Note: the PDK is modified. The flow below ran on ASAP7 with modified .lib files, in which the cells' delays, pin capacitances and power were randomly rescaled. The results are therefore not those of the original ASAP7. The other PDK files (.lef, .gds, wire RC) are unchanged.

$ cat config.mk
export PLATFORM = asap7
export DESIGN_NAME = stopwatch_ctrl
export DESIGN_NICKNAME = d
export VERILOG_FILES = /design/src/rtl/stopwatch_ctrl.sv
export SDC_FILE = /design/constraint.sdc
export NUM_CORES = 1
export LEC_CHECK = 0
export BC_NLDM_LIB_FILES = /design/modified/asap7sc7p5t_AO_RVT_FF_nldm_211120.lib /design/modified/asap7sc7p5t_INVBUF_RVT_FF_nldm_220122.lib /design/modified/asap7sc7p5t_OA_RVT_FF_nldm_211120.lib /design/modified/asap7sc7p5t_SIMPLE_RVT_FF_nldm_211120.lib /design/modified/asap7sc7p5t_SEQ_RVT_FF_nldm_220123.lib
export BUFFER_PORTS_ARGS = -buffer_cell BUFx2_ASAP7_75t_R
export CORE_UTILIZATION = 53
export CORNER = BC
export DETAILED_ROUTE_END_ITERATION = 16
export GPL_TIMING_DRIVEN = 0
export PLACE_DENSITY = 0.88
export SYNTH_ARGS = -nofsm -noshare
export SYNTH_HDL_FRONTEND = slang
export SYNTH_SLANG_ARGS = --single-unit
$ cat constraint.sdc
# times in ps, capacitances in fF
create_clock -name clk -period 150 [get_ports clk]
set_input_delay 37.5 -clock clk [delete_from_list [all_inputs] [get_ports clk]]
set_output_delay 37.5 -clock clk [all_outputs]
set_load 10 [all_outputs]
$ cat src/rtl/stopwatch_ctrl.sv
// rtl/stopwatch_ctrl.sv - run/pause/lap/clear controller for a two-digit BCD stopwatch counter
module stopwatch_ctrl #(
    parameter int unsigned TICK_DIV = 100000000,
    parameter bit          WRAP     = 1'b0
) (
    input  logic       clk,
    input  logic       rst,
    input  logic       btn_start_stop,
    input  logic       btn_lap,
    input  logic       btn_clear,
    input  logic [3:0] cnt_q1,
    input  logic [3:0] cnt_q10,
    output logic       cnt_en,
    output logic       cnt_rst,
    output logic [3:0] disp_q1,
    output logic [3:0] disp_q10,
    output logic       running,
    output logic       lap_active,
    output logic       done
);

    localparam int unsigned      DIV_W    = (TICK_DIV > 2) ? $clog2(TICK_DIV) : 1;
    localparam logic [DIV_W-1:0] DIV_LAST = DIV_W'(TICK_DIV - 1);

    typedef enum logic [2:0] {
        S_IDLE,
        S_RUN,
        S_PAUSE,
        S_LAP,
        S_DONE
    } state_e;

    state_e           state_q, state_d;
    logic [DIV_W-1:0] div_q, div_d;
    logic [7:0]       lap_q, lap_d;
    logic             cnt_rst_q, cnt_rst_d;
    logic             ss_prev_q, lap_prev_q, clr_prev_q;

    logic press_ss, press_lap, press_clr;
    logic counting, terminal, at_last;

    assign press_ss  = btn_start_stop & ~ss_prev_q;
    assign press_lap = btn_lap & ~lap_prev_q;
    assign press_clr = btn_clear & ~clr_prev_q;

    assign counting = (state_q == S_RUN) || (state_q == S_LAP);
    assign terminal = !WRAP && (cnt_q10 == 4'd9) && (cnt_q1 == 4'd9);
    assign at_last  = (div_q == DIV_LAST);

    // Previous-value registers load the live button even in reset, so a held button never reads as a press.
    always_ff @(posedge clk) begin
        ss_prev_q  <= btn_start_stop;
        lap_prev_q <= btn_lap;
        clr_prev_q <= btn_clear;
        if (rst) begin
            state_q   <= S_IDLE;
            div_q     <= '0;
            lap_q     <= 8'h00;
            cnt_rst_q <= 1'b1;
        end else begin
            state_q   <= state_d;
            div_q     <= div_d;
            lap_q     <= lap_d;
            cnt_rst_q <= cnt_rst_d;
        end
    end

    always_comb begin
        state_d   = state_q;
        div_d     = div_q;
        lap_d     = lap_q;
        cnt_rst_d = 1'b0;

        if (counting) begin
            div_d = at_last ? '0 : div_q + 1'b1;
        end

        if (press_clr) begin
            state_d   = S_IDLE;
            div_d     = '0;
            lap_d     = 8'h00;
            cnt_rst_d = 1'b1;
        end else begin
            case (state_q)
                S_IDLE:  if (press_ss) state_d = S_RUN;
                S_PAUSE: if (press_ss) state_d = S_RUN;
                S_RUN: begin
                    if (press_ss) begin
                        state_d = S_PAUSE;
                    end else if (press_lap) begin
                        state_d = S_LAP;
                        lap_d   = {cnt_q10, cnt_q1};
                    end else if (terminal) begin
                        state_d = S_DONE;
                    end
                end
                S_LAP: begin
                    if (press_ss)       state_d = S_PAUSE;
                    else if (press_lap) state_d = S_RUN;
                    else if (terminal)  state_d = S_DONE;
                end
                S_DONE:  state_d = S_DONE;
                default: state_d = S_IDLE;
            endcase
        end
    end

    // Strobe is withheld at 99 without wrap so the counter parks there.
    assign cnt_en     = counting && at_last && !terminal;
    assign cnt_rst    = cnt_rst_q;
    assign running    = counting;
    assign lap_active = (state_q == S_LAP);
    assign done       = (state_q == S_DONE);
    assign disp_q10   = lap_active ? lap_q[7:4] : cnt_q10;
    assign disp_q1    = lap_active ? lap_q[3:0] : cnt_q1;

endmodule

$ cat asap7_excerpts/config.mk
# Excerpt of asap7/config.mk
# A value set with ?= is a default, which the design's own settings replace.
export DONT_USE_CELLS          = *x1p*_ASAP7* *xp*_ASAP7*
export DONT_USE_CELLS          += SDF* ICG*
export PLACE_DENSITY ?= 0.60
export MIN_ROUTING_LAYER       ?= M2
export MIN_CLK_ROUTING_LAYER   ?= M4
export MAX_ROUTING_LAYER       ?= M7
$ cat asap7_excerpts/tech.lef
# Excerpt of asap7/lef/asap7_tech_1x_201209.lef
LAYER M1
  TYPE ROUTING ;
  DIRECTION VERTICAL ;
  PITCH 0.036 ;
  WIDTH 0.018 ;
END M1
LAYER M2
  TYPE ROUTING ;
  DIRECTION HORIZONTAL ;
  WIDTH 0.018 ;
  PITCH 0.045 0.036 ;
END M2
LAYER M3
  TYPE ROUTING ;
  DIRECTION VERTICAL ;
  PITCH 0.036 ;
  WIDTH 0.018 ;
END M3
LAYER M4
  TYPE ROUTING ;
  DIRECTION HORIZONTAL ;
  PITCH 0.048 ;
  WIDTH 0.024 ;
END M4
LAYER M5
  TYPE ROUTING ;
  DIRECTION VERTICAL ;
  PITCH 0.048 ;
  WIDTH 0.024 ;
END M5
LAYER M6
  TYPE ROUTING ;
  DIRECTION HORIZONTAL ;
  PITCH 0.064 ;
  WIDTH 0.032 ;
END M6
LAYER M7
  TYPE ROUTING ;
  DIRECTION VERTICAL ;
  PITCH 0.064 ;
  WIDTH 0.032 ;
  TYPE ROUTING ;
  DIRECTION VERTICAL ;
END M7
# Excerpt of asap7/lef/asap7sc7p5t_28_R_1x_220121a.lef
SITE asap7sc7p5t
  CLASS CORE ;
  SIZE 0.054 BY 0.270 ;
END asap7sc7p5t
$ cat asap7_excerpts/setRC.tcl
# Excerpt of asap7/setRC.tcl
# Resistance in kohm and capacitance in fF, per um of wire. Final timing uses extracted values instead.
set_layer_rc -layer M2 -resistance 4.62311E-02 -capacitance 1.84542E-01
set_layer_rc -layer M3 -resistance 3.63251E-02 -capacitance 1.53955E-01
set_layer_rc -layer M4 -resistance 2.03083E-02 -capacitance 1.89434E-01
set_layer_rc -layer M5 -resistance 1.93005E-02 -capacitance 1.71593E-01
set_layer_rc -layer M6 -resistance 1.18619E-02 -capacitance 1.76146E-01
set_layer_rc -layer M7 -resistance 1.25311E-02 -capacitance 1.47030E-01
set_wire_rc -signal -resistance 3.23151E-02 -capacitance 1.73323E-01
set_wire_rc -clock -resistance 5.13971E-02 -capacitance 1.44549E-01
$ cat asap7_excerpts/modified/cells.lib
/* Modified .lib (not the original ASAP7 values) */
/* Excerpt of the modified library that the flow read. Cells: for some kinds of gate, the type with
   the most instances after synthesis of the first run. It also covers part of the worst setup path
   after synthesis of the first run. Delay tables are given for some arcs of that path, cut to the
   rows and columns near its slews and loads. Further tables are examples, with their first few
   index points only. Units and nominal conditions, the same in each file, are given once. Other
   cells, attributes and tables are omitted. */
/* /design/modified/asap7sc7p5t_AO_RVT_FF_nldm_211120.lib (modified) */
library (asap7sc7p5t_AO_RVT_FF_nldm_211120) {
  delay_model : table_lookup;
  capacitive_load_unit (1,ff);
  leakage_power_unit : "1pW";
  time_unit : "1ps";
  voltage_unit : "1V";
  input_threshold_pct_fall : 50;
  input_threshold_pct_rise : 50;
  nom_voltage : 0.77;
  output_threshold_pct_fall : 50;
  output_threshold_pct_rise : 50;
  slew_lower_threshold_pct_fall : 10;
  slew_lower_threshold_pct_rise : 10;
  slew_upper_threshold_pct_fall : 90;
  slew_upper_threshold_pct_rise : 90;
  lu_table_template (delay_template_7x7_x1) {
    variable_1 : input_net_transition;
    variable_2 : total_output_net_capacitance;
  }
  cell (AOI21x1_ASAP7_75t_R) {
    area : 0.11664;
    leakage_power () {
      value : 209.253;
    }
    pin (Y) {
      direction : output;
      function : "(!A1 * !B) + (!A2 * !B)";
      max_capacitance : 23.04;
      timing () {
        related_pin : "A1";
        timing_sense : negative_unate;
        timing_type : combinational;
        cell_rise (delay_template_7x7_x1) {
          index_1 ("5, 10");
          index_2 ("0.36, 0.72, 1.44");
          values ( \
            "3.75993, 4.41275, 5.65661", \
            "4.35226, 5.078, 6.34341" \
          );
        }
      }
    }
    pin (A1) {
      direction : input;
      capacitance : 1.153;
    }
    pin (A2) {
      direction : input;
      capacitance : 1.01349;
    }
    pin (B) {
      direction : input;
      capacitance : 1.15471;
    }
  }
}
/* /design/modified/asap7sc7p5t_INVBUF_RVT_FF_nldm_220122.lib (modified) */
library (asap7sc7p5t_INVBUF_RVT_FF_nldm_211120) {
  lu_table_template (delay_template_7x7_x1) {
    variable_1 : input_net_transition;
    variable_2 : total_output_net_capacitance;
  }
  cell (BUFx2_ASAP7_75t_R) {
    area : 0.0729;
    leakage_power () {
      value : 137.426;
    }
    pin (Y) {
      direction : output;
      function : "A";
      max_capacitance : 92.16;
      timing () {
        related_pin : "A";
        timing_sense : positive_unate;
        timing_type : combinational;
        cell_rise (delay_template_7x7_x1) {
          index_1 ("5, 10");
          index_2 ("1.44, 2.88, 5.76");
          values ( \
            "9.11143, 10.7535, 13.6653", \
            "10.2062, 11.8441, 14.7577" \
          );
        }
      }
    }
    pin (A) {
      direction : input;
      capacitance : 0.565501;
    }
  }
  cell (INVx1_ASAP7_75t_R) {
    area : 0.04374;
    leakage_power () {
      value : 57.4045;
    }
    pin (Y) {
      direction : output;
      function : "!A";
      max_capacitance : 46.08;
      timing () {
        related_pin : "A";
        timing_sense : negative_unate;
        timing_type : combinational;
        cell_rise (delay_template_7x7_x1) {
          index_1 ("20, 40");
          index_2 ("0.72, 1.44, 2.88");
          values ( \
            "9.90243, 13.1722, 18.3247", \
            "13.2042, 17.5403, 24.4424" \
          );
        }
      }
    }
    pin (A) {
      direction : input;
      capacitance : 0.464927;
    }
  }
}
/* /design/modified/asap7sc7p5t_OA_RVT_FF_nldm_211120.lib (modified) */
library (asap7sc7p5t_OA_RVT_FF_nldm_211120) {
  lu_table_template (delay_template_7x7_x1) {
    variable_1 : input_net_transition;
    variable_2 : total_output_net_capacitance;
  }
  cell (OA211x2_ASAP7_75t_R) {
    area : 0.11664;
    leakage_power () {
      value : 171.397;
    }
    pin (Y) {
      direction : output;
      function : "(A1 * B * C) + (A2 * B * C)";
      max_capacitance : 92.16;
      timing () {
        related_pin : "A1";
        timing_sense : positive_unate;
        timing_type : combinational;
        cell_rise (delay_template_7x7_x1) {
          index_1 ("5, 10");
          index_2 ("1.44, 2.88, 5.76");
          values ( \
            "13.1641, 15.1256, 18.3652", \
            "14.1295, 16.0259, 19.2811" \
          );
        }
      }
    }
    pin (A1) {
      direction : input;
      capacitance : 0.395051;
    }
    pin (A2) {
      direction : input;
      capacitance : 0.416406;
    }
    pin (B) {
      direction : input;
      capacitance : 0.319022;
    }
    pin (C) {
      direction : input;
      capacitance : 0.326501;
    }
  }
}
/* /design/modified/asap7sc7p5t_SIMPLE_RVT_FF_nldm_211120.lib (modified) */
library (asap7sc7p5t_SIMPLE_RVT_FF_nldm_250407) {
  lu_table_template (delay_template_7x7) {
    variable_1 : input_net_transition;
    variable_2 : total_output_net_capacitance;
  }
  power_lut_template (power_template_7x7) {
    variable_1 : input_transition_time;
    variable_2 : total_output_net_capacitance;
  }
  cell (AND3x1_ASAP7_75t_R) {
    area : 0.08748;
    cell_leakage_power : 88.9856;
    leakage_power () {
      value : 88.9856;
    }
    pin (Y) {
      direction : output;
      function : "(A * B * C)";
      max_capacitance : 46.08;
      timing () {
        related_pin : "B";
        timing_sense : positive_unate;
        timing_type : combinational;
        cell_rise (delay_template_7x7) {
          index_1 ("10, 20, 40");
          index_2 ("0.72, 1.44, 2.88, 5.76, 11.52, 23.04");
          values ( \
            "18.9589, 21.7377, 26.5027, 35.065, 51.385, 83.6974", \
            "20.9499, 23.744, 28.5187, 37.0776, 53.4226, 85.7386", \
            "23.8391, 26.7087, 31.5925, 40.3362, 56.7346, 89.065" \
          );
        }
      }
    }
    pin (A) {
      direction : input;
      capacitance : 0.56839;
    }
    pin (B) {
      direction : input;
      capacitance : 0.532829;
    }
    pin (C) {
      direction : input;
      capacitance : 0.561513;
    }
  }
  cell (AND4x1_ASAP7_75t_R) {
    area : 0.10206;
    pin (Y) {
      direction : output;
      function : "(A * B * C * D)";
      max_capacitance : 46.08;
      timing () {
        related_pin : "D";
        timing_sense : positive_unate;
        timing_type : combinational;
        cell_rise (delay_template_7x7) {
          index_1 ("5, 10");
          index_2 ("1.44, 2.88, 5.76");
          values ( \
            "26.1377, 31.3188, 40.3015", \
            "26.7735, 31.9481, 40.9342" \
          );
        }
      }
    }
    pin (A) {
      direction : input;
      capacitance : 0.572103;
    }
    pin (B) {
      direction : input;
      capacitance : 0.534057;
    }
    pin (C) {
      direction : input;
      capacitance : 0.532537;
    }
    pin (D) {
      direction : input;
      capacitance : 0.548149;
    }
  }
  cell (NAND2x1_ASAP7_75t_R) {
    area : 0.08748;
    cell_leakage_power : 107.344;
    leakage_power () {
      value : 107.344;
    }
    pin (Y) {
      direction : output;
      function : "(!A) + (!B)";
      max_capacitance : 46.08;
      timing () {
        related_pin : "A";
        timing_sense : negative_unate;
        timing_type : combinational;
        cell_rise (delay_template_7x7) {
          index_1 ("5, 10, 20");
          index_2 ("0.72, 1.44");
          values ( \
            "6.35905, 8.0009", \
            "7.70306, 9.35472", \
            "10.0813, 12.0465" \
          );
        }
      }
      internal_power () {
        related_pin : "B";
        rise_power (power_template_7x7) {
          index_1 ("5, 10, 20");
          index_2 ("0.72, 1.44, 2.88");
          values ( \
            "0.150215, 0.164234, 0.177061", \
            "0.137005, 0.149168, 0.163315", \
            "0.132335, 0.139611, 0.149373" \
          );
        }
      }
    }
    pin (A) {
      direction : input;
      capacitance : 0.766076;
    }
    pin (B) {
      direction : input;
      capacitance : 0.76719;
    }
  }
  cell (NOR2x1_ASAP7_75t_R) {
    area : 0.08748;
    cell_leakage_power : 110.554;
    leakage_power () {
      value : 110.554;
    }
    pin (Y) {
      direction : output;
      function : "(!A * !B)";
      max_capacitance : 46.08;
      timing () {
        related_pin : "A";
        timing_sense : negative_unate;
        timing_type : combinational;
        cell_rise (delay_template_7x7) {
          index_1 ("5, 10");
          index_2 ("0.72, 1.44, 2.88");
          values ( \
            "5.07968, 6.49394, 9.26006", \
            "5.9921, 7.4515, 10.2315" \
          );
        }
      }
    }
    pin (A) {
      direction : input;
      capacitance : 0.882446;
    }
    pin (B) {
      direction : input;
      capacitance : 0.894394;
    }
  }
  cell (OR3x1_ASAP7_75t_R) {
    area : 0.08748;
    cell_leakage_power : 137.605;
    leakage_power () {
      value : 137.605;
    }
    pin (Y) {
      direction : output;
      function : "(A) + (B) + (C)";
      max_capacitance : 46.08;
      timing () {
        related_pin : "A";
        timing_sense : positive_unate;
        timing_type : combinational;
        cell_rise (delay_template_7x7) {
          index_1 ("5, 10, 20");
          index_2 ("0.72, 1.44, 2.88");
          values ( \
            "6.59045, 7.96363, 10.5374", \
            "7.51885, 8.89376, 11.4725", \
            "8.78698, 10.1817, 12.7957" \
          );
        }
      }
      internal_power () {
        related_pin : "C";
        rise_power (power_template_7x7) {
          index_1 ("5, 10, 20");
          index_2 ("0.72, 1.44");
          values ( \
            "0.216042, 0.223112", \
            "0.210664, 0.216286", \
            "0.205619, 0.210646" \
          );
        }
      }
    }
    pin (A) {
      direction : input;
      capacitance : 0.496808;
    }
    pin (B) {
      direction : input;
      capacitance : 0.466022;
    }
    pin (C) {
      direction : input;
      capacitance : 0.491164;
    }
  }
  cell (XOR2x2_ASAP7_75t_R) {
    area : 0.16038;
    cell_leakage_power : 293.359;
    leakage_power () {
      value : 293.359;
    }
    pin (Y) {
      direction : output;
      function : "(A * !B) + (!A * B)";
      max_capacitance : 92.16;
      timing () {
        related_pin : "A";
        timing_sense : non_unate;
        timing_type : combinational;
        cell_rise (delay_template_7x7) {
          index_1 ("5, 10, 20");
          index_2 ("1.44, 2.88, 5.76");
          values ( \
            "15.9602, 17.7464, 20.7871", \
            "16.974, 18.7631, 21.8032", \
            "18.7372, 20.5278, 23.5698" \
          );
        }
      }
    }
    pin (A) {
      direction : input;
      capacitance : 0.716995;
    }
    pin (B) {
      direction : input;
      capacitance : 0.778853;
    }
  }
}
/* /design/modified/asap7sc7p5t_SEQ_RVT_FF_nldm_220123.lib (modified) */
library (asap7sc7p5t_SEQ_RVT_FF_nldm_220123) {
  lu_table_template (delay_template_7x7) {
    variable_1 : input_net_transition;
    variable_2 : total_output_net_capacitance;
  }
  power_lut_template (passive_power_template_7x1) {
    variable_1 : input_transition_time;
  }
  cell (DFFHQNx1_ASAP7_75t_R) {
    area : 0.2916;
    leakage_power () {
      value : 277.284;
    }
    pin (QN) {
      direction : output;
      function : "IQN";
      max_capacitance : 46.08;
      timing () {
        related_pin : "CLK";
        timing_sense : non_unate;
        timing_type : rising_edge;
        cell_fall (delay_template_7x7) {
          index_1 ("5, 10");
          index_2 ("0.72, 1.44, 2.88");
          values ( \
            "27.0656, 30.0628, 34.915", \
            "28.3466, 31.3464, 36.1998" \
          );
        }
      }
    }
    pin (CLK) {
      direction : input;
      capacitance : 0.370627;
      internal_power () {
        when : "(!D * !QN)";
        fall_power (passive_power_template_7x1) {
          index_1 ("5, 10, 20");
          values ( \
            "0.59125, 0.586477, 0.58223" \
          );
        }
      }
    }
    pin (D) {
      direction : input;
      capacitance : 0.441158;
    }
    ff (IQN,IQNN) {
      clocked_on : "CLK";
      next_state : "!D";
    }
  }
}
# results with the modified .lib
After elaboration in Yosys (flattened, before gate mapping)
Index checks and enable logic that the tools add are counted.
- bits of input ports: 13
- output and inout port bits: 13
- flip-flop bits (word level): 42
- reductions and logical operators: 9
- eq/ne operators: 8
- muxes and demuxes: 11
- add/sub/neg operators: 1
- bitwise logic cells: 7
- operator list (cell ; number):
    $add A27 B1 Y27 const B ; 1
    $eq A27 B27 Y1 const B ; 1
    $mux W27 ; 1
    $mux W3 ; 6
    $pmux W3 S4 ; 1
    $eq A4 B4 Y1 const B ; 2
    $mux W4 ; 2
    $eq A3 B2 Y1 const B ; 2
    $not A1 Y1 ; 4
    $reduce_or A2 Y1 ; 2
    $and A1 B1 Y1 ; 3
    $eq A3 B1 Y1 const B ; 1
    $eq A3 B3 Y1 const B ; 1
    $logic_and A1 B1 Y1 ; 3
    $logic_not A3 Y1 ; 1
    $reduce_and A3 Y1 ; 1
    $ne A2 B1 Y1 const B ; 1
    $logic_not A1 Y1 ; 1
    $logic_or A1 B1 Y1 ; 1
    $mux W1 ; 1

Longest topological paths before layout
Gate-level depths: netlist of the first run.
- depth after elaboration: 6
- gate-level depth with buffers: 8
- mapped depth without buffers: 5

Worst setup path before layout of the first run
No wires, ideal clock.
- path type: register -> output
- start: register div_q[18]
- end: output port cnt_en
- setup slack: -35.2 ps
- required time: 112.5 ps
- data arrival time: 147.7 ps
- buffers on the path: 0
- stages on the path, launching flop included: 5
- cell sequence: DFFHQNx1 -> INVx1 -> AND3x1 -> AND4x1 -> AND3x1
- word-level cells in the longest chain between the ends: 3
- ends and longest elaborated chain (element ; line ; text):
    start, declared ; 34 ; logic [DIV_W-1:0] div_q, div_d;
    start signal, assigned ; 62 ; div_q <= div_d;
    $eq A27 B27 Y1 ; 48 ; assign at_last = (div_q == DIV_LAST);
    $logic_and A1 B1 Y1 (2 in a row) ; 109 ; assign cnt_en = counting && at_last && !terminal;
    end, declared ; 13 ; output logic cnt_en,
Every way passes these cells.

Final worst setup path of the first run
- start: register div_q[24]
- end: output port cnt_en
The elaborated chain is that of the path after synthesis.

Cells and area after synthesis of the first run, for the excerpt's cell types
- cells by type (cell type ; number ; area (um2)):
    DFFHQNx1 ; 42 ; 12.247
    NAND2x1 ; 23 ; 2.012
    OR3x1 ; 23 ; 2.012
    AND3x1 ; 17 ; 1.487
    BUFx2 ; 17 ; 1.239
    INVx1 ; 17 ; 0.744
    XOR2x2 ; 10 ; 1.604
    OA211x2 ; 10 ; 1.166
    AOI21x1 ; 4 ; 0.467
    AND4x1 ; 3 ; 0.306
    NOR2x1 ; 2 ; 0.175
    other types (13) ; 76 ; 8.034
    all cells ; 244 ; 31.493

Cell delays on the worst setup path before layout of the first run
No wires, ideal clock.
- path type: register -> output
- clock arrival at the launching flip-flop: 0.0 ps
- arcs (cell type ; arc ; edges ; input slew (ps) ; load capacitance (fF) ; cell delay (ps) ; arrival at the output (ps)):
    DFFHQNx1 ; CLK->QN ; rise->fall ; 0.0 ; 2.71 ; 33.0 ; 33.0
    INVx1 ; A->Y ; fall->rise ; 20.0 ; 1.80 ; 14.5 ; 47.5
    AND3x1 ; B->Y ; rise->rise ; 18.0 ; 0.55 ; 19.9 ; 67.4
    AND4x1 ; D->Y ; rise->rise ; 9.1 ; 2.58 ; 30.8 ; 98.1
    AND3x1 ; B->Y ; rise->rise ; 22.7 ; 10.00 ; 49.6 ; 147.7
- data arrival time: 147.7 ps
- required time: 112.5 ps
- setup slack: -35.2 ps

# results with the modified .lib
==> summary.txt, run 1 <==
Clock tree
  • Worst-path clk slew: 18 ps
  • Worst skew pair latency: 27 ps
  • Clock buffer count from CTS: 5
  • Clock root buffer: BUFx2
  • CTS tree: built
  • Clk sinks: 42
  • H-tree depth: 2
  • Clock Path Buffers: 2

Final layout
  • Post-layout instance area: 40.6 um2
  • Net count, final: 320
  • Commonest non-fill, non-tap cells in the layout: DFFHQNx1 (38), BUFx2 (29), BUFx3 (28), OR3x1 (23), OR4x1 (21)
  • Ant diodes: 0
  • Most common cell after layout, fill and taps aside: DFFHQNx1
  • Area Overhead vs Synth: 29.1%
  • Layout cell share with drive strength beyond 1: 49.7%

Global routing
  • Aggregate global routing overflow: 0
  • Pin count of the biggest net entering global routing: 17
  • Number of global-route vias before repair: 2292
  • First-pass GRT wire length: 1000 um
  • Gr usage total: 7.98%

Detailed routing
  • Routed WL: 626 um
  • Vias per Instance: 6.74
  • Remaining antenna violation count: 0
  • Routed via count: 2455
  • DRT iter0 DRCs: 61
  • WL per Instance: 1.72 um
  • Drt pass-1 iters: 3
  • DRC Markers: 0

Die
  • Row count: 28
  • I/O pins: 26
  • Core area: 58.0 um2
  • Die Area: 94.2 um2
  • Starting Density: 54.3%
  • DIE WIDTH: 9.71 um
  • Die Height: 9.71 um

Place
  • DP Wirelength: 405 um
  • Placed cell areas: 35.4 um2
  • RD Place Congestion: 0.546
  • Port Buffers: 25

Worst hold path
  • Worst hold path class: input pin to register
  • Hold Path Stages: 1
  • Hold path endpoint: lap_prev_q
  • Min-delay src: btn_lap

Yosys
  • Number of synthesized register bits: 42
  • Ys Warns: 1
  • Post-synthesis xor/xnor area fraction: 6.11%
  • Largest family of logic cells by synthesized area: simple AND/OR/NAND/NOR gates
  • Synth unique cells: 24
  • Simple-gate share of the synthesized area: 34.3%
  • Cells after synthesis: 244
  • Synth Cell Area: 31.5 um2
  • Seq/Total Area, Yosys: 38.9%
  • Adder-Cell Fraction of Synth Area: 0%
  • Syn avg cell area: 0.129 um2
  • Syn nets: 257
  • Compound-Gate Fraction of Synth Area: 14.0%

Critical path
  • Reg2reg end: lap_q[3]
  • Reg-to-Reg Start: state_q[0]
  • Crit. path cell count: 5
  • Crit-path cells: INVx2, AND4x1, AND4x2, AND3x4, BUFx6f
  • Worst-path fanout max: 3
  • CP required: 113 ps
  • Worst Path Arrival: 159 ps
  • Critical Path Start Type: register
  • Kind of critical path: register to output port
  • R2r worst-path depth: 10
  • Crit-path max cell delay: 35 ps
  • Cell family with most CP delay: simple AND/OR/NAND/NOR gates
  • Reg-to-reg setup timing slack: 2 ps
  • Sum of buffers and inverters on the critical path: 2
  • Crit. End Element: output port
  • CP max stage cell: DFFHQNx1

Timing
  • Tmin final: 196 ps
  • Max-slew violations: 0
  • Unrepaired setup endpoints after global routing: yes
  • Slew HR: 89.1%
  • Setup violations, final: 12
  • Hold Violations, Final: 0
  • Slew @ Worst Pin: 34.9 ps
  • Tcrit/Tclk final: 131%
  • Skew final: 3.09 ps
  • F_max: 5100 MHz
  • Worst setup margin: -46.0 ps

Power and ir drop
  • Leak: 49.9 nW
  • Max IR drop VDD: 3.44 mV
  • PD cells: 14100 mW/mm2
  • Tot Pwr: 0.575 mW

Outcome
  • Status: finished, violations left
  • Failing checks: setup timing

Job
  • Max-cap violation count: 0
logic make-up (layout without fill, tap and decap cells):
kind of cell | Yosys count | in the layout
simple gates | 116 | 116
flops | 42 | 42
compound gates | 39 | 39
buf+inv | 35 | 99
xor+xnor | 12 | 12
flip-flops by register name, summed over array words and instances, names as in the netlist:
| signal | flops |
|---|---|
| clr_prev_q | 1 |
| cnt_rst | 1 |
| div_q | 27 |
| lap_prev_q | 1 |
| lap_q | 8 |
| ss_prev_q | 1 |
| state_q | 3 |
through the flow:
| stage | worst slack (ps) | hold WS, ps | utilization (%) | instances | TNS [ps] |
|---|---|---|---|---|---|
| final | -46.0 | 8.39 | 70.1 | 364 | -388 |
| after detailed placement | -30.1 | 35.4 | 61.0 | 325 | -211 |
| after CTS | -46.3 | 8.03 | 68.1 | 355 | -365 |
| after global routing | -50.9 | 5.89 | 70.1 | 364 | -444 |
| after global placement | -30.6 | 35.3 | 61.0 | 325 | -188 |
| after floorplan | -15.7 | 29.8 | - | 244 | -44.2 |
report_power, final:
part,switching (mW),internal (mW)
combinational,0.0491,0.0244
clock,0.119,0.0356
sequential,0.00244,0.344
total,0.171,0.404
area by class of cell:
type                            instances  area, um2
Clock buffer                            6      0.481
Clock inverter                          2      0.190
Sequential cell                        42       12.3
Tap cell                               56       1.63
Buffer                                 17       1.65
Fill cell                             255       17.3
Timing Repair Buffer                   57       5.96
Multi-Input combinational cell        167       17.5
Inverter                               17      0.889
layer usage:
metal  wire (um)  share of wire (%)  up-vias  global-route usage [%]
M1             -                  -      984                       -
M2           219                 35     1308                    16.2
M3           342                 55      135                    17.7
M4            47                7.5       28                    2.49
M5            16                2.6        0                    1.98
M6             0                  0        0                       0
M7             0                  0        -                       0
cells in the mapped netlist, drive strengths merged:
library cell  count  area (um2)
NOR2              2       0.175
XOR2             10        1.60
AOI211            1       0.175
OAI21            10        1.17
XNOR2             2       0.321
BUF              18        1.39
OR3              23        2.01
NAND2            23        2.01
AND4              3       0.306
INV              17       0.744
OA211            10        1.17
AND3             19        1.69
OR2               5       0.437
AOI21             4       0.467
DFFHQN           42        12.2
OA21             10        1.02
AO21              3       0.262
OR4              21        2.14
OA22              1       0.146
AND2             13        1.20
OR5               7       0.816
worst max-delay path by stage:
stage	slack, ps	end	from
after floorplan	-16	cnt_en	div_q[8]
after global placement	-31	cnt_en	div_q[13]
after detailed placement	-30	cnt_en	div_q[9]
after CTS	-46	cnt_en	div_q[14]
after global routing	-51	cnt_en	div_q[24]
final	-46	cnt_en	div_q[24]
what timing repair did:
item                       in CTS  in global routing
setup endpoints to repair      23                 14
hold buffers                    0                  0
gates cloned                    1                  0
pin swaps                       6                  6
resized for setup              55                 11
setup buffers                  22                 10
(Power assumes the default switching activity.)
==> inputs of run 2 (changes only) <==
--- a/config.mk
+++ b/config.mk
@@ -15,3 +15,4 @@
 export SYNTH_ARGS = -nofsm -noshare
 export SYNTH_HDL_FRONTEND = slang
 export SYNTH_SLANG_ARGS = --single-unit
+export TNS_END_PERCENT = 100
==> constraint.sdc (replaced) <==
# times in ps, capacitances in fF
create_clock -name clk -period 150 [get_ports clk]
set_input_delay 37.5 -clock clk [delete_from_list [all_inputs] [get_ports clk]]
set_output_delay 37.5 -clock clk [all_outputs]
set_load 5 [all_outputs]
# results with the modified .lib
==> run 2 against run 1 <==
  * The flow still finishes with violations (setup timing)
  * Routed wire length decreased by 6.4%
  * Utilization decreased by 1.3 points
  * First-iteration DRC count decreased by 18%
  * Clock-buffer cell count increased by 1
  * Register-to-register slack improved by 2 ps
  * Via count decreased by 1.8%
  * Total power decreased by 3.6%
  * Sequential cell count unchanged
  * Critical path type unchanged
  * Critical endpoint unchanged
  * Highest routed layer unchanged
==> summary.txt, run 2 (synthesized netlist as in run 1, its figures left out) <==
Outcome
  • Status: finished, violations left (unchanged)
  • Failing checks: setup timing (unchanged)

Detailed routing
  • WL per Instance: 1.63 um (was 1.72 um)
  • Routed WL: 586 um (was 626 um)
  • M3 wire len: 307 um (was 342 um)
  • WL M4: 55 um (was 47 um)
  • Vias per Instance: 6.72 (was 6.74)
  • DRC Markers: 0 (unchanged)
  • M2 wire length: 207 um (was 219 um)
  • Routed via count: 2411 (was 2455)
  • Remaining antenna violation count: 0 (unchanged)
  • DRT iter0 DRCs: 50 (was 61)
  • Drt pass-1 iters: 4 (was 3)

Final layout
  • Top reg by flops: div_q (unchanged)
  • Most common cell after layout, fill and taps aside: DFFHQNx1 (unchanged)
  • Largest register FFs: 27 (unchanged)
  • Layout cell share with drive strength beyond 1: 50.2% (was 49.7%)
  • Commonest non-fill, non-tap cells in the layout: DFFHQNx1 (36), BUFx2 (32), BUFx3 (25), OR3x1 (23), OR4x1 (21) (was DFFHQNx1 (38), BUFx2 (29), BUFx3 (28), OR3x1 (23), OR4x1 (21))
  • Ant diodes: 0 (unchanged)
  • Final non-filler cell total: 359 (was 364)
  • Multi-input logic area: 17.8 um2 (was 17.5 um2)
  • Fill cells: 237 (was 255)
  • Top Registers: div_q x27, lap_q x8, state_q x3 (unchanged)
  • Area Overhead vs Synth: 26.6% (was 29.1%)
  • Sequential Area: 12.3 um2 (about the same)
  • Net count, final: 315 (was 320)

Power and ir drop
  • Share of power burned in combinational logic: 10.5% (was 12.8%)
  • PD cells: 13900 mW/mm2 (was 14100 mW/mm2)
  • Int Power: 0.408 mW (was 0.404 mW)
  • Tot Pwr: 0.554 mW (was 0.575 mW)
  • Leak: 48.4 nW (was 49.9 nW)
  • Max IR drop VDD: 3.37 mV (was 3.44 mV)
  • Switching Fraction: 26.3% (was 29.7%)
  • Clock group share of total power: 26.8% (was 26.9%)
  • Switching power of the nets: 0.146 mW (was 0.171 mW)
  • Reg power frac: 62.8% (was 60.3%)

Die
  • Die Area: 94.2 um2 (unchanged)
  • I/O pins: 26 (unchanged)
  • Die Height: 9.71 um (unchanged)
  • Core area: 58.0 um2 (unchanged)
  • DIE WIDTH: 9.71 um (unchanged)
  • Row count: 28 (unchanged)
  • Starting Density: 54.3% (unchanged)

Critical path
  • Sum of buffers and inverters on the critical path: 1 (was 2)
  • Critical Path Start Type: register (unchanged)
  • CP max stage cell: DFFHQNx1 (unchanged)
  • Kind of critical path: register to output port (unchanged)
  • Worst Path Arrival: 156 ps (was 159 ps)
  • Crit-path cells: AND4x1, AND4x2, AND3x4, BUFx6f (was INVx2, AND4x1, AND4x2, AND3x4, BUFx6f)
  • Reg-to-reg setup timing slack: 4 ps (was 2 ps)
  • Worst-path fanout max: 5 (was 3)
  • CP required: 113 ps (about the same)
  • Crit. End Element: output port (unchanged)
  • Crit-path max cell delay: 39 ps (was 35 ps)
  • Cell family with most CP delay: simple AND/OR/NAND/NOR gates (unchanged)

Global routing
  • Gr usage total: 7.74% (was 7.98%)
  • Pin count of the biggest net entering global routing: 13 (was 17)
  • Number of global-route vias before repair: 2254 (was 2292)
  • First-pass GRT wire length: 979 um (was 1000 um)
  • Aggregate global routing overflow: 0 (unchanged)

Timing
  • Max-slew violations: 0 (unchanged)
  • Worst setup margin: -43.9 ps (was -46.0 ps)
  • F_max: 5160 MHz (was 5100 MHz)
  • Setup violations, final: 11 (was 12)
  • Skew final: 2.22 ps (was 3.09 ps)
  • Min Hold Slack: 9.48 ps (was 8.39 ps)
  • Slew @ Worst Pin: 32.8 ps (was 34.9 ps)
  • Tmin final: 194 ps (was 196 ps)
  • Slew HR: 89.8% (was 89.1%)
  • Tcrit/Tclk final: 129% (was 131%)
  • Hold Violations, Final: 0 (unchanged)
  • Unrepaired setup endpoints after global routing: yes (unchanged)

Place
  • DP Wirelength: 391 um (was 405 um)
  • Inst Count DP: 325 (unchanged)
  • RD Place Congestion: 0.565 (was 0.546)
  • Dpl ws: -26.0 ps (was -30.1 ps)
  • Port Buffers: 25 (unchanged)

Clock tree
  • H-tree depth: 2 (unchanged)
  • Clock Path Buffers: 2 (unchanged)
  • Worst-path clk slew: 16 ps (was 18 ps)
  • Clock buffer count from CTS: 5 (unchanged)
  • Clock root buffer: BUFx2 (unchanged)
  • Worst skew pair latency: 26 ps (was 27 ps)
  • Clk sinks: 42 (unchanged)
  • Cts hold-fix bufs: 0 (unchanged)
  • CTS tree: built (unchanged)

Worst hold path
  • Worst hold path class: input pin to register (unchanged)

Job
  • Max-cap violation count: 0 (unchanged)
[run 2: cell count changes in the layout (fill, tap and decap cells not counted), moves of 2 or more]
cell,before,now
BUFx12f,2,0
INVx1,10,12
BUFx6f,19,17
NAND2x2,5,9
DFFHQNx2,4,6
NAND2x1,18,14
DFFHQNx1,38,36
BUFx2,29,32
BUFx3,28,25
[run 2: area by class of cell]
class | instances | area share, %
plain buffers | 17 | 3.51
clock buffers | 7 | 1.50
clock inverters | 1 | 0.110
inverters | 17 | 2.16
multi-input cells | 167 | 44.6
flip-flops and latches | 42 | 30.9
well taps | 56 | 4.10
repair buffers | 52 | 13.1
[run 2: power by group through the flow]
stage	registers, mW	logic [mW]	clock network [mW]
floorplan	0.359	0.0348	0
global placement	0.359	0.0481	0
detailed placement	0.359	0.0485	0
CTS	0.348	0.0568	0.150
global route	0.347	0.0609	0.159
finish	0.348	0.0581	0.148
[run 2: per-stage QoR]
| stage | TNS (ps) | cell area, um2 | util [%] |
|---|---|---|---|
| floorplan | -10.9 | 31.7 | - |
| finish | -312 | 39.9 | 68.8 |
| global placement | -149 | 35.2 | 60.7 |
| detailed placement | -151 | 35.2 | 60.7 |
| CTS | -303 | 39.5 | 68.1 |
| global route | -368 | 39.9 | 68.8 |
[run 2: worst paths after layout]
kind	endpoint	start	cells after the start
worst max register to register	div_q[22]	div_q[13]	7
worst min-delay path	lap_prev_q	btn_lap	1
worst max-delay path	cnt_en	div_q[12]	4
worst min register to register	div_q[5]	div_q[5]	2
[run 2: routing by layer]
metal	GRT usage (%)	vias to the layer above	part of all wire, %
M7	0	-	0
M6	0	0	0
M5	2.07	0	2.6
M4	3.25	20	9.4
M3	16.9	150	52
M2	15.2	1267	35
M1	-	974	-
[run 2: what timing repair did]
item	4_1_cts	5_1_grt
gates cloned	1	0
endpoints found under the setup margin	17	17
setup buffers	23	4
pin swaps	4	6
gates resized for setup	56	3
==> inputs of run 3 (changes only) <==
--- a/config.mk
+++ b/config.mk
@@ -6,7 +6,7 @@
 export NUM_CORES = 1
 export LEC_CHECK = 0
 export BC_NLDM_LIB_FILES = /design/modified/asap7sc7p5t_AO_RVT_FF_nldm_211120.lib /design/modified/asap7sc7p5t_INVBUF_RVT_FF_nldm_220122.lib /design/modified/asap7sc7p5t_OA_RVT_FF_nldm_211120.lib /design/modified/asap7sc7p5t_SIMPLE_RVT_FF_nldm_211120.lib /design/modified/asap7sc7p5t_SEQ_RVT_FF_nldm_220123.lib
-export BUFFER_PORTS_ARGS = -buffer_cell BUFx2_ASAP7_75t_R
+export BUFFER_PORTS_ARGS = -buffer_cell BUFx3_ASAP7_75t_R
 export CORE_UTILIZATION = 53
 export CORNER = BC
 export DETAILED_ROUTE_END_ITERATION = 16
# results with the modified .lib
==> run 3 against run 2 <==
  * The run still ends with setup timing unresolved
  * Routed wire length is 3.1% lower
  * Total power is 1.4% lower
  * Worst hold slack worse by 1.9 ps
  * Non-clock buffer count is 1 higher
  * Global-route usage is 0.31 points lower
  * Largest power group unchanged
  * Die area stayed put
  * Final cell count is 0.28% higher
  * Worst setup slack better by 2.3 ps
  * Clock-buffer cell count is 2 lower
  * Critical path depth is 1 higher
==> summary.txt, run 3 (synthesized netlist as in run 1, its figures left out) <==
Detailed routing
  • Routed via count: 2399 (was 2411)
  • Routed WL: 568 um (was 586 um)
  • WL per Instance: 1.58 um (was 1.63 um)
  • Remaining antenna violation count: 0 (unchanged)
  • DRC Markers: 0 (unchanged)
  • DRT iter0 DRCs: 51 (was 50)
  • Vias per Instance: 6.66 (was 6.72)
  • Drt pass-1 iters: 3 (was 4)

Clock tree
  • Clock buffer count from CTS: 5 (unchanged)
  • H-tree depth: 2 (unchanged)
  • Clock root buffer: BUFx2 (unchanged)
  • Worst skew pair latency: 27 ps (was 26 ps)
  • Clk sinks: 42 (unchanged)
  • Clock Path Buffers: 2 (unchanged)
  • Worst-path clk slew: 18 ps (was 16 ps)
  • Cts hold-fix bufs: 0 (unchanged)
  • CTS tree: built (unchanged)

Final layout
  • Net count, final: 316 (was 315)
  • Most common cell after layout, fill and taps aside: BUFx3 (was DFFHQNx1)
  • Layout cell share with drive strength beyond 1: 50.0% (was 50.2%)
  • Top reg by flops: div_q (unchanged)
  • Post-layout instance area: 40.2 um2 (was 39.9 um2)
  • Area Overhead vs Synth: 27.6% (was 26.6%)
  • Ant diodes: 0 (unchanged)
  • Top Registers: div_q x27, lap_q x8, state_q x3 (unchanged)
  • Commonest non-fill, non-tap cells in the layout: BUFx3 (40), DFFHQNx1 (38), OR3x1 (23), OR4x1 (20) (was DFFHQNx1 (36), BUFx2 (32), BUFx3 (25), OR3x1 (23), OR4x1 (21))
  • Fill cells: 239 (was 237)
  • Largest register FFs: 27 (unchanged)

Global routing
  • Gr usage total: 7.43% (was 7.74%)
  • Number of global-route vias before repair: 2232 (was 2254)
  • First-pass GRT wire length: 933 um (was 979 um)
  • Pin count of the biggest net entering global routing: 17 (was 13)
  • Aggregate global routing overflow: 0 (unchanged)

Timing
  • Worst setup margin: -41.6 ps (was -43.9 ps)
  • Tmin final: 192 ps (was 194 ps)
  • Skew final: 3.30 ps (was 2.22 ps)
  • Tcrit/Tclk final: 128% (was 129%)
  • Max-slew violations: 0 (unchanged)
  • Hold Violations, Final: 0 (unchanged)
  • F_max: 5220 MHz (was 5160 MHz)
  • Slew @ Worst Pin: 32.9 ps (was 32.8 ps)
  • Slew HR: 89.7% (was 89.8%)
  • Unrepaired setup endpoints after global routing: yes (unchanged)
  • Setup violations, final: 12 (was 11)

Critical path
  • Worst-path fanout max: 3 (was 5)
  • Critical Path Start Type: register (unchanged)
  • Crit. End Element: output port (unchanged)
  • Worst Path Arrival: 154 ps (was 156 ps)
  • CP required: 113 ps (about the same)
  • Kind of critical path: register to output port (unchanged)

Outcome
  • Failing checks: setup timing (unchanged)
  • Status: finished, violations left (unchanged)

Place
  • DP Wirelength: 394 um (was 391 um)
  • Dpl ws: -23.8 ps (was -26.0 ps)
  • RD Place Congestion: 0.568 (was 0.565)
  • Placed cell areas: 35.6 um2 (was 35.2 um2)
  • Port Buffers: 25 (unchanged)

Die
  • Die Area: 94.2 um2 (unchanged)
  • Row count: 28 (unchanged)
  • Starting Density: 54.3% (unchanged)
  • DIE WIDTH: 9.71 um (unchanged)
  • Die Height: 9.71 um (unchanged)
  • I/O pins: 26 (unchanged)
  • Core area: 58.0 um2 (unchanged)

Power and ir drop
  • Tot Pwr: 0.546 mW (was 0.554 mW)
  • Leak: 49.0 nW (was 48.4 nW)
  • Max IR drop VDD: 2.92 mV (was 3.37 mV)
  • PD cells: 13600 mW/mm2 (was 13900 mW/mm2)

Job
  • Max-cap violation count: 0 (unchanged)

Worst hold path
  • Worst hold path class: input pin to register (unchanged)
## run 3: changes by cell type in the layout (fill, tap and decap cells not counted), sizes merged
cell / previous run / this run
INV: 18 / 20
BUF: 76 / 75
## run 3: through the flow
| step | hold slack [ps] | TNS (ps) | std cells | util [%] |
|---|---|---|---|---|
| 2_1_floorplan | 29.8 | -10.9 | 244 | - |
| 3_3_place_gp | 35.2 | -135 | 325 | 61.3 |
| 3_5_place_dp | 35.6 | -128 | 325 | 61.3 |
| 4_1_cts | 7.64 | -346 | 353 | 67.8 |
| 5_1_grt | 5.94 | -406 | 360 | 69.3 |
| 6_report | 7.59 | -357 | 360 | 69.3 |
## run 3: final timing paths
| kind | cells after the start | slack [ps] | startpoint | to |
|---|---|---|---|---|
| hold / removal | 1 | 8 | btn_start_stop | ss_prev_q |
| hold reg to reg | 2 | 36 | div_q[5] | div_q[5] |
| setup / recovery | 5 | -42 | div_q[24] | cnt_en |
| setup reg to reg | 9 | 2 | state_q[0] | lap_q[7] |
## run 3: critical path, cell delays in order (launching register included)
cell and delay (ps):
DFFHQNx1 35, INVx2 9, AND4x1 22, AND4x2 28, AND3x4 22, BUFx6f 10
## run 3: power breakdown
part	total, mW	internal, mW	switching, mW
Clock	0.139	0.0272	0.112
Combinational	0.0596	0.0238	0.0358
Sequential	0.348	0.344	0.00322
## run 3: layout make-up
| type | count | area [um2] | share of cell area (%) |
|---|---|---|---|
| Multi-Input combinational cell | 167 | 17.8 | 44.4 |
| Inverter | 17 | 0.860 | 2.14 |
| Tap cell | 56 | 1.63 | 4.06 |
| Sequential cell | 42 | 12.3 | 30.6 |
| Clock buffer | 5 | 0.365 | 0.907 |
| Clock inverter | 3 | 0.204 | 0.508 |
| Buffer | 17 | 1.46 | 3.63 |
| Timing Repair Buffer | 53 | 5.51 | 13.7 |
## run 3: metal layers
metal / up-vias / global-route usage (%) / wire length (um)
M6: 0 / 0 / 0
M1: 976 / - / -
M2: 1283 / 14.4 / 209
M3: 126 / 16.1 / 297
M7: - / 0 / 0
M4: 14 / 3.12 / 50
M5: 0 / 2.29 / 11
## run 3: repair_timing
item                                    in CTS  in global routing
gates cloned                                 1                  0
pin swaps                                    3                  5
endpoints found under the setup margin      15                 21
resized for setup                           43                  9
setup buffers                               20                  7
